==> src/rtl/fifo_uart_tx.sv <==
// fifo_uart_tx: drains a FIFO and sends each word as an asynchronous serial
// frame (start bit, DATA_WIDTH data bits LSB first, optional even parity bit,
// one stop bit). Consecutive words go out back to back with no idle gap.
//
// Ports:
//   clk        system clock, rising edge
//   reset      asynchronous active-low reset
//   enable     1 allows new frames to start; a running frame always completes
//   empty      FIFO empty flag
//   fifo_data  FIFO head word, valid while empty=0
//   read       one-cycle pop strobe to the FIFO (combinational)
//   tx         serial output, idles high (registered)
//   busy       1 while a frame is in progress (registered)
//   tx_done    one-cycle pulse in the last cycle of each stop bit (registered)
//   dbg_state  current FSM state encoding (0 IDLE, 1 START, 2 DATA,
//              3 PARITY, 4 STOP)
//
// Handshake: the FIFO presents its head word on fifo_data while empty=0.
// read is asserted for exactly one cycle, only when empty=0, and the word on
// fifo_data in that cycle is captured on the following rising edge; the FIFO
// advances its head on that same edge.
module fifo_uart_tx #(
  parameter int DATA_WIDTH   = 8,
  parameter int CLKS_PER_BIT = 16,
  parameter int PARITY_EN    = 0
) (
  input  logic                  clk,
  input  logic                  reset,
  input  logic                  enable,
  input  logic                  empty,
  input  logic [DATA_WIDTH-1:0] fifo_data,
  output logic                  read,
  output logic                  tx,
  output logic                  busy,
  output logic                  tx_done,
  output logic [2:0]            dbg_state
);

  localparam int CW = $clog2(CLKS_PER_BIT);
  localparam int IW = $clog2(DATA_WIDTH + 1);
  localparam logic [CW-1:0] BAUD_LAST = CW'(CLKS_PER_BIT - 1);
  localparam logic [IW-1:0] IDX_LAST  = IW'(DATA_WIDTH - 1);

  typedef enum logic [2:0] {
    IDLE   = 3'd0,
    START  = 3'd1,
    DATA   = 3'd2,
    PARITY = 3'd3,
    STOP   = 3'd4
  } state_t;

  state_t                state, state_next;
  logic [CW-1:0]         baud_cnt, baud_next;
  logic [IW-1:0]         bit_idx, idx_next;
  logic [DATA_WIDTH-1:0] shift_reg, shift_next;
  logic                  parity, parity_next;
  logic                  tx_next, busy_next, done_next;
  logic                  baud_last;
  logic                  load;

  assign baud_last = (baud_cnt == BAUD_LAST);

  // A word is loaded either from IDLE or in the final cycle of STOP, which is
  // what makes back-to-back frames gapless. Gating with reset keeps the pop
  // strobe low while the block is held in reset.
  assign load = reset & enable & ~empty &
                ((state == IDLE) | ((state == STOP) & baud_last));

  assign read      = load;
  assign dbg_state = state;

  always_comb begin
    state_next  = state;
    baud_next   = baud_last ? '0 : baud_cnt + CW'(1);
    idx_next    = bit_idx;
    shift_next  = shift_reg;
    parity_next = parity;

    case (state)
      IDLE: begin
        baud_next = '0;
        if (load) state_next = START;
      end
      START: begin
        if (baud_last) state_next = DATA;
      end
      DATA: begin
        if (baud_last) begin
          shift_next = shift_reg >> 1;
          idx_next   = bit_idx + IW'(1);
          if (bit_idx == IDX_LAST) state_next = (PARITY_EN != 0) ? PARITY : STOP;
        end
      end
      PARITY: begin
        if (baud_last) state_next = STOP;
      end
      STOP: begin
        if (baud_last) state_next = load ? START : IDLE;
      end
      default: state_next = IDLE;
    endcase

    if (load) begin
      shift_next  = fifo_data;
      parity_next = ^fifo_data;
      idx_next    = '0;
    end

    // The baud counter restarts on every state change.
    if (state_next != state) baud_next = '0;

    // Outputs are registered, so they are derived from the next-state values.
    case (state_next)
      START:   tx_next = 1'b0;
      DATA:    tx_next = shift_next[0];
      PARITY:  tx_next = parity_next;
      default: tx_next = 1'b1;
    endcase
    busy_next = (state_next != IDLE);
    done_next = (state_next == STOP) && (baud_next == BAUD_LAST);
  end

  always_ff @(posedge clk or negedge reset) begin
    if (!reset) begin
      state     <= IDLE;
      baud_cnt  <= '0;
      bit_idx   <= '0;
      shift_reg <= '0;
      parity    <= 1'b0;
      tx        <= 1'b1;
      busy      <= 1'b0;
      tx_done   <= 1'b0;
    end else begin
      state     <= state_next;
      baud_cnt  <= baud_next;
      bit_idx   <= idx_next;
      shift_reg <= shift_next;
      parity    <= parity_next;
      tx        <= tx_next;
      busy      <= busy_next;
      tx_done   <= done_next;
    end
  end

endmodule
==> config.mk <==
export PLATFORM = asap7
export DESIGN_NAME = fifo_uart_tx
export DESIGN_NICKNAME = d
export VERILOG_FILES = /design/src/rtl/fifo_uart_tx.sv
export SDC_FILE = /design/constraint.sdc
export NUM_CORES = 1
export LEC_CHECK = 0
export BUFFER_PORTS_ARGS = -buffer_cell BUFx4_ASAP7_75t_R
export CAP_MARGIN = 25
export CORE_ASPECT_RATIO = 0.6
export CORE_UTILIZATION = 57
export CORNER = TC
export DETAILED_ROUTE_END_ITERATION = 10
export PLACE_DENSITY = 0.85
export SYNTH_ARGS = -nofsm -noshare
export SYNTH_HDL_FRONTEND = slang
export SYNTH_SLANG_ARGS = --single-unit
==> constraint.sdc <==
# times in ps, capacitances in fF
create_clock -name clk -period 335 [get_ports clk]
set_clock_uncertainty 5 [all_clocks]
set_input_delay 67 -clock clk [delete_from_list [all_inputs] [get_ports clk]]
set_output_delay 67 -clock clk [all_outputs]
set_load 1 [all_outputs]
==> flow_metrics.env, run 1 <==
export IMPL_hold_viol_final=0
export IMPL_critical_path_top_delay_family="simple AND/OR/NAND/NOR gates"
export IMPL_worst_slack_ps=14.3
export IMPL_end_kind="output pin"
export IMPL_final_setup_viol_count=0
export IMPL_fin_crit_sh_pct=95.7
export IMPL_synth_common_cells="23 x DFFASRHQNx1, 21 x INVx1, 12 x AO21x1"
export IMPL_holdCritPathClass="primary input to async pin"
export IMPL_synth_cell_types=30
export IMPL_nFillCells=139
export IMPL_vias=1429
export IMPL_vias_per_cell=6.59
export IMPL_slew_headroom_pct=77.9
export IMPL_grt_overflow=0
export IMPL_crit_chain="OR4x1 > NAND2x2 > NAND2x2 > INVx1 > BUFx4"
export IMPL_syn_inst=131
export IMPL_synth_top_cell_area_share_pct=45.9
export IMPL_gp_congestion=0.574
export IMPL_grt_pass1_vias=1255
export IMPL_cts_buffers=3
export IMPL_dr_first_iter_drc_count=57
export IMPL_portBuffers=18
export IMPL_rows=16
export IMPL_wl_m3_um=185
export IMPL_dp_cells=203
export IMPL_grt_pass1_wl_um=577
export IMPL_place_hpwl_um=274
export IMPL_fin_setup_tns_ps=0
export IMPL_fin_area_um2=24.1
export IMPL_ctsLongestPathBuffers=2
export IMPL_period_minus_slack_ps=321
export IMPL_initial_core_util_pct=59.5
export IMPL_grt_max_degree=24
export IMPL_crit_buf_inv=2
export IMPL_core_um2=32.0
export IMPL_rrSetupSlack_ps=37
export IMPL_cts_hold_buf=0
export IMPL_fin_nets=198
export IMPL_slowest_stage="DFFASRHQNx1"
export IMPL_synth_main_ff_cell="DFFASRHQNx1"
export IMPL_r2r_end="tx"
export IMPL_cts_root_buf="BUFx2"
export IMPL_post_cts_resized=0
export IMPL_wirelength_um=362
export IMPL_max_stage_delay_ps=67
export IMPL_die_y_um=6.47
export IMPL_numClockSinks=23
export IMPL_cts_tree="done"
export IMPL_clk_pin_slew_ps=40
export IMPL_avgSynthCellArea_um2=0.145
export IMPL_startpoint_type="flop"
export IMPL_place_area_um2=22.8
export IMPL_synth_area_top_cells="DFFASRHQNx1 46%, XNOR2x2 5.9%, AO21x1 5.5%, INVx1 4.8%, AND3x1 4.6%"
export IMPL_crit_required_ps=263
export IMPL_maxCapViolations=0
export IMPL_reg2regPathDepth=6
export IMPL_ys_seq_area_share_pct=45.9
export IMPL_fmax_mhz=3120
export IMPL_largest_register_ffs=8
export IMPL_worstSetupPathType="flop to output pin"
export IMPL_powerDensity_mw_per_mm2=12800
export IMPL_wl_m4_um=31
export IMPL_cp_arrival_ps=249
export IMPL_p_leak_nw=18.7
export IMPL_boundaryPins=19
export IMPL_drt_m2_wl_um=130
export IMPL_cts_htree_levels=1
export IMPL_grt_usage_pct=7.53
export IMPL_path_common_cell="NAND2x2"
export IMPL_die_area_um2=61.2
export IMPL_ys_warn_count=1
export IMPL_insertedDiodeCount=0
export IMPL_final_cells=217
export IMPL_wl_per_cell_um=1.67
export IMPL_place_ws_ps=33.2
export IMPL_fin_util_pct=75.3
export IMPL_drt_pre_antenna_iters=4
export IMPL_synthesis_area_um2=19.0
export IMPL_status="finished, final reports clean"
export IMPL_synth_top_area_cell="DFFASRHQNx1"
export IMPL_r2r_start="baud_cnt[1]"
export IMPL_yosysMostFrequentCell="DFFASRHQNx1"
export IMPL_drv_slew=0
export IMPL_rsz0062_at_grt="false"
export IMPL_synthArstFlopShare_pct=100
export IMPL_path_max_fanout=4
export IMPL_drc_errors=0
export IMPL_insertion_delay_ps=50
export IMPL_max_vdd_ir_drop_v=0.00362
export IMPL_tightest_slew_ps=70.9
export IMPL_syn2layout_area_growth_pct=26.5
export IMPL_drive_above_1_share_pct=34.6
export IMPL_chipWidth_um=9.46
export IMPL_ant_nets=0
export IMPL_ys_ff_latch=23
[worst reg2reg max path, delay by kind of cell (launching register included)]
family,cells,stage delay (ps)
AOI/OAI and AO/OA,3,80
buffers and inverters,1,28
and+or+nand+nor,2,106
DFF,1,67
[logic make-up after synthesis]
kind of cell	share of synthesized area (%)
DFF	45.9
other	0.230
buffers and inverters	7.82
and+or+nand+nor	21.5
xor gates and xnor gates	8.44
AOI/OAI and AO/OA	16.2
[report_power, final]
group / switching [mW] / internal (mW) / leakage (nW) / total, mW
clock network: 0.0239 / 0.0218 / 0.512 / 0.0457
registers: 0.0112 / 0.107 / 3.72 / 0.118
logic: 0.0677 / 0.0759 / 14.4 / 0.144
[layout make-up]
type	count	area, µm²	area share [%]
inverters	22	0.977	4.06
multi-input cells	79	8.76	36.4
well taps	32	0.933	3.88
repair buffers	34	3.24	13.5
tie cells	23	1.01	4.18
clock buffers	4	0.423	1.76
flip-flops and latches	23	8.72	36.2
[metrics by stage]
step | power (mW) | hold WS [ps]
2_1_floorplan | 0.228 | 35.3
3_3_place_gp | 0.252 | 65.3
3_5_place_dp | 0.254 | 65.2
4_1_cts | 0.304 | 34.3
5_1_grt | 0.318 | 32.1
6_report | 0.308 | 32.8
[repair_timing]
item,CTS,global route
endpoints found under the hold margin,0,0
setup buffers,4,6
pin swaps,1,3
setup endpoints to repair,1,1
gates cloned,0,0
[cells in the final DEF, fill, tap and decap left out]
cell and n:
AND5x1 4, OA211x2 1, XNOR2x2 7, OR4x1 3, OA21x2 3, AO32x1 7, AOI221x1 1, AND2x2 6
NAND2x1 5, NOR2x1 2, AND3x1 10, OAI21x1 2, OR5x1 2, AO21x1 12, AOI21x1 1, DFFASRHQNx1 23
INVx2 1, BUFx3 16, XOR2x2 3, AND4x1 2, INVx1 21, OR2x2 1, NAND2x2 2, BUFx2 3
AO211x2 1, BUFx10 1, OR3x1 2, TIEHIx1 23, BUFx4 18, AND2x4 1, NOR3x1 1
[per-layer routing]
layer | track usage, % | part of all wire (%) | vias to the layer above
M6 | 0 | 0 | 0
M5 | 2.02 | 3.6 | 0
M1 | - | - | 535
M7 | 0 | 0 | -
M3 | 15.2 | 51 | 99
M4 | 2.55 | 8.6 | 19
M2 | 17.0 | 36 | 776
[how the worst max path moves through the flow]
stage / slack, ps / start / end / depth (start not counted)
floorplan: 19 / baud_cnt[2] / bit_idx[2] / 6
global placement: 37 / baud_cnt[3] / read / 5
detailed placement: 33 / baud_cnt[3] / read / 5
CTS: 0.1 / baud_cnt[2] / read / 5
global route: 5 / baud_cnt[1] / read / 5
finish: 14 / baud_cnt[1] / read / 5
Note: power is estimated with default switching activity, not from simulation.
==> inputs of run 2 (changes only) <==
==> constraint.sdc (replaced) <==
# times in ps, capacitances in fF
create_clock -name clk -period 351 [get_ports clk]
set_clock_uncertainty 5 [all_clocks]
set_input_delay 70.2 -clock clk [delete_from_list [all_inputs] [get_ports clk]]
set_output_delay 70.2 -clock clk [all_outputs]
set_load 1 [all_outputs]
==> run 2 against run 1 <==
Die area unchanged. Cell count shrank 3.2%. Critical path depth unchanged. Utilization shrank 2.3 points. Non-clock buffer count down 7. Critical endpoint unchanged.
==> flow_metrics.env, run 2 (synthesis results as in run 1) <==
export IMPL_post_cts_resized=0
export IMPL_max_vdd_ir_drop_v=0.00287
export IMPL_grt_usage_pct=7.29
export IMPL_holdCritPathClass="primary input to async pin"
export IMPL_switchingPower_mw=0.0939
export IMPL_cp_arrival_ps=263
export IMPL_fin_nets=191
export IMPL_drt_pre_antenna_iters=2
export IMPL_max_stage_delay_ps=73
export IMPL_maxCapViolations=0
export IMPL_drt_m2_wl_um=123
export IMPL_drive_above_1_share_pct=32.0
export IMPL_powerDensity_mw_per_mm2=11800
export IMPL_vias=1315
export IMPL_period_minus_slack_ps=338
export IMPL_insertion_delay_ps=49
export IMPL_cts_buffers=3
export IMPL_hold_worst_slack_ps=36.4
export IMPL_wl_per_cell_um=1.53
export IMPL_hold_viol_final=0
export IMPL_place_ws_ps=47.4
export IMPL_worst_slack_ps=12.8
export IMPL_gp_congestion=0.570
export IMPL_chipWidth_um=9.46
export IMPL_die_y_um=6.47
export IMPL_syn2layout_area_growth_pct=22.6
export IMPL_fmax_mhz=2960
export IMPL_p_leak_nw=17.2
export IMPL_drv_slew=0
export IMPL_die_area_um2=61.2
export IMPL_p_comb_share_pct=45.2
export IMPL_fin_crit_sh_pct=96.4
export IMPL_boundaryPins=19
export IMPL_fin_area_um2=23.3
export IMPL_status="finished, final reports clean"
export IMPL_wirelength_um=321
export IMPL_initial_core_util_pct=59.5
export IMPL_clk_pin_slew_ps=39
export IMPL_cts_htree_levels=1
export IMPL_total_power_mw=0.274
export IMPL_p_int_mw=0.180
export IMPL_fin_setup_tns_ps=0
export IMPL_numClockSinks=23
export IMPL_place_area_um2=22.8
export IMPL_drc_errors=0
export IMPL_portBuffers=18
export IMPL_rows=16
export IMPL_pwr_share_seq_pct=42.5
export IMPL_wl_m4_um=35
export IMPL_insertedDiodeCount=0
export IMPL_wl_m3_um=146
export IMPL_largest_register_ffs=8
export IMPL_cts_root_buf="BUFx2"
export IMPL_crit_required_ps=276
export IMPL_final_setup_viol_count=0
export IMPL_grt_max_degree=24
export IMPL_cts_tree="done"
export IMPL_core_um2=32.0
export IMPL_cts_hold_buf=0
export IMPL_ant_nets=0
export IMPL_ctsLongestPathBuffers=2
export IMPL_slowest_stage="DFFASRHQNx1"
export IMPL_worstSetupPathType="flop to output pin"
export IMPL_switching_share_pct=34.3
export IMPL_end_kind="output pin"
export IMPL_grt_pass1_vias=1278
export IMPL_rsz0062_at_grt="false"
export IMPL_vias_per_cell=6.26
export IMPL_crit_chain="OR4x1 > NAND2x2 > NAND2x2 > INVx1 > BUFx4"
export IMPL_startpoint_type="flop"
export IMPL_tightest_slew_ps=67.1
export IMPL_slew_headroom_pct=79.0
export IMPL_place_hpwl_um=262
export IMPL_dr_first_iter_drc_count=27
export IMPL_grt_pass1_wl_um=566
export IMPL_p_clk_share_pct=12.3
export IMPL_reg2regPathDepth=5
export IMPL_path_max_fanout=9
export IMPL_final_cell_mix="23 x DFFASRHQNx1, 23 x TIEHIx1, 21 x INVx1"
export IMPL_path_common_cell="NAND2x2"
export IMPL_grt_overflow=0
==> run 2: worst paths after layout <==
check / start / endpoint / slack, ps
worst max-delay path: baud_cnt[3] / read / 13
worst min-delay path: reset / shift_reg[2] / 36
worst max register to register: dbg_state[0] / bit_idx[2] / 51
worst min register to register: shift_reg[3] / shift_reg[3] / 63
max in group asynchronous: reset / tx / 264
min in group clk: fifo_data[7] / shift_reg[7] / 43
==> run 2: stage by stage <==
step,utilization [%],cells
final,72.9,210
after global placement,71.2,203
after detailed placement,71.2,203
after global routing,72.9,210
after floorplan,-,153
after CTS,72.4,208
==> run 2: critical path: cells and delay by family, from the launching register on <==
family / cells / cell delay [ps]
and+or+nand+nor: 3 / 98
DFF: 1 / 73
buffers and inverters: 2 / 43
==> run 2: final cells by class <==
type / count / area [µm²]
tie cells: 23 / 1.01
fillers: 162 / 8.65
well taps: 32 / 0.933
repair buffers: 27 / 2.62
flip-flops and latches: 23 / 8.72
clock buffers: 4 / 0.292
inverters: 22 / 0.977
multi-input cells: 79 / 8.76
==> run 2: what timing repair did <==
item	CTS	global route
setup endpoints to repair	1	1
setup buffers	1	2
hold endpoints to repair	0	0
pin swaps	1	1
==> run 2: per-layer routing <==
metal	track usage (%)	vias to the layer above	part of all wire, %
M7	0	-	0
M6	0	0	0
M5	2.67	0	4.7
M4	2.69	19	11
M3	13.6	84	45
M2	17.0	691	38
M1	-	521	-
==> run 2: power by group through the flow <==
| stage | logic, mW | clock network (mW) | registers (mW) |
|---|---|---|---|
| final | 0.124 | 0.0336 | 0.117 |
| after global routing | 0.130 | 0.0361 | 0.118 |
| after CTS | 0.123 | 0.0340 | 0.117 |
| after detailed placement | 0.123 | 0 | 0.119 |
| after global placement | 0.122 | 0 | 0.119 |
| after floorplan | 0.103 | 0 | 0.115 |
==> inputs of run 3 (changes only) <==
--- a/config.mk
+++ b/config.mk
@@ -11,6 +11,7 @@
 export CORE_UTILIZATION = 57
 export CORNER = TC
 export DETAILED_ROUTE_END_ITERATION = 10
+export MAX_ROUTING_LAYER = M5
 export PLACE_DENSITY = 0.85
 export SYNTH_ARGS = -nofsm -noshare
 export SYNTH_HDL_FRONTEND = slang
==> run 3 against run 2 <==
Die area is the same. Hold slack better by 1.1 ps. Maximum frequency is 0.29% higher. Critical endpoint unchanged. First-iteration DRC count down 19%. Largest power group unchanged. Non-clock buffer count up 1. Power is 1.1% higher. Largest cell class unchanged. Utilization up 0.27 points. Register-to-register slack worse by 3 ps. Clock power down 1%.
==> flow_metrics.env, run 3 (synthesis results as in run 1) <==
export IMPL_fin_area_um2=23.4
export IMPL_gp_congestion=0.623
export IMPL_p_comb_share_pct=46.2
export IMPL_wl_per_cell_um=1.59
export IMPL_nFillCells=174
export IMPL_final_cell_mix="23 x DFFASRHQNx1, 23 x TIEHIx1, 21 x INVx1"
export IMPL_drv_slew=0
export IMPL_place_ws_ps=45.8
export IMPL_fin_crit_sh_pct=96.1
export IMPL_status="finished, final reports clean"
export IMPL_switching_share_pct=34.3
export IMPL_max_stage_delay_ps=90
export IMPL_rsz0062_at_grt="false"
export IMPL_portBuffers=18
export IMPL_rrSetupSlack_ps=47
export IMPL_die_area_um2=61.2
export IMPL_p_clk_share_pct=12.0
export IMPL_cts_tree="done"
export IMPL_largest_register_ffs=8
export IMPL_end_kind="output pin"
export IMPL_ctsLongestPathBuffers=2
export IMPL_final_cells=211
export IMPL_switchingPower_mw=0.0950
export IMPL_syn2layout_area_growth_pct=23.1
export IMPL_fmax_mhz=2970
export IMPL_cts_buffers=3
export IMPL_slowest_stage="DFFASRHQNx1"
export IMPL_insertedDiodeCount=0
export IMPL_hold_viol_final=0
export IMPL_worst_slack_ps=13.7
export IMPL_r2r_end="bit_idx[2]"
export IMPL_tightest_slew_ps=69.0
export IMPL_insertion_delay_ps=48
export IMPL_rows=16
export IMPL_place_area_um2=22.8
export IMPL_drc_errors=0
export IMPL_chipWidth_um=9.46
export IMPL_cts_htree_levels=1
export IMPL_fin_setup_tns_ps=0
export IMPL_vias=1359
export IMPL_p_int_mw=0.182
export IMPL_fin_util_pct=73.2
export IMPL_grt_pass1_vias=1259
export IMPL_cts_root_buf="BUFx2"
export IMPL_grt_overflow=0
export IMPL_clk_pin_slew_ps=38
export IMPL_powerDensity_mw_per_mm2=11800
export IMPL_crit_required_ps=276
export IMPL_dp_cells=203
export IMPL_core_um2=32.0
export IMPL_fin_nets=192
export IMPL_holdCritPathClass="primary input to async pin"
export IMPL_crit_chain="AND5x1 > NAND2x2 > INVx1 > BUFx4"
export IMPL_startpoint_type="flop"
export IMPL_wirelength_um=335
export IMPL_place_hpwl_um=262
export IMPL_cp_arrival_ps=262
export IMPL_pwr_share_seq_pct=41.9
export IMPL_die_y_um=6.47
export IMPL_maxCapViolations=0
export IMPL_max_vdd_ir_drop_v=0.00325
export IMPL_r2r_start="dbg_state[0]"
export IMPL_numClockSinks=23
export IMPL_reg2regPathDepth=5
export IMPL_grt_max_degree=24
export IMPL_grt_pass1_wl_um=571
export IMPL_initial_core_util_pct=59.5
export IMPL_p_leak_nw=17.4
export IMPL_drive_above_1_share_pct=32.4
export IMPL_period_minus_slack_ps=337
export IMPL_ant_nets=0
export IMPL_path_max_fanout=9
export IMPL_dr_first_iter_drc_count=22
export IMPL_slew_headroom_pct=78.4
export IMPL_drt_pre_antenna_iters=2
export IMPL_boundaryPins=19
export IMPL_vias_per_cell=6.44
export IMPL_grt_usage_pct=9.50
export IMPL_worstSetupPathType="flop to output pin"
export IMPL_final_setup_viol_count=0
[run 3: changes by cell type in the layout (fill, tap and decap cells not counted), sizes merged]
cell / previous run / this run
BUF: 31 / 32
[run 3: routing by layer]
metal  track usage (%)  wire (µm)
M6                   -          0
M4                2.62         39
M3                13.7        161
M5                2.02         12
M7                   -          0
M2                17.3        121
[run 3: power by group through the flow]
| stage | combinational (mW) | sequential [mW] | clock, mW |
|---|---|---|---|
| after global routing | 0.134 | 0.117 | 0.0358 |
| after detailed placement | 0.123 | 0.119 | 0 |
| final | 0.128 | 0.116 | 0.0331 |
| after global placement | 0.122 | 0.119 | 0 |
| after CTS | 0.124 | 0.117 | 0.0337 |
| after floorplan | 0.103 | 0.115 | 0 |
[run 3: through the flow]
stage / power (mW) / hold slack, ps
global placement: 0.240 / 65.2
CTS: 0.274 / 38.8
global route: 0.287 / 37.8
finish: 0.277 / 37.5
floorplan: 0.218 / 38.5
detailed placement: 0.243 / 64.9
[run 3: area by class of cell]
| class | instances | area [µm²] | share of cell area [%] |
|---|---|---|---|
| Clock buffer | 4 | 0.292 | 1.25 |
| Inverter | 22 | 0.977 | 4.17 |
| Multi-Input combinational cell | 79 | 8.76 | 37.4 |
| Sequential cell | 23 | 8.72 | 37.3 |
| Tap cell | 32 | 0.933 | 3.99 |
| Tie cell | 23 | 1.01 | 4.30 |
| Timing Repair Buffer | 28 | 2.71 | 11.6 |
[run 3: worst max path at each step]
stage / startpoint / slack (ps) / depth (start not counted) / endpoint
after detailed placement: baud_cnt[3] / 46 / 5 / read
after floorplan: baud_cnt[2] / 35 / 6 / bit_idx[2]
after CTS: baud_cnt[3] / 6 / 5 / read
after global routing: baud_cnt[2] / 5 / 5 / read
final: dbg_state[0] / 14 / 4 / read
after global placement: baud_cnt[3] / 51 / 5 / read
[run 3: critical path: cells and delay by family (launching register included)]
family	cells	cell delay (ps)
buffers and inverters	2	43
flip-flops	1	90
AND/OR/NAND/NOR	2	78
[run 3: what timing repair did]
item | in CTS | in global routing
hold buffers | 0 | 0
gates resized for setup | 0 | 0
pin swaps | 1 | 0
endpoints found under the setup margin | 1 | 1
setup buffers | 1 | 3
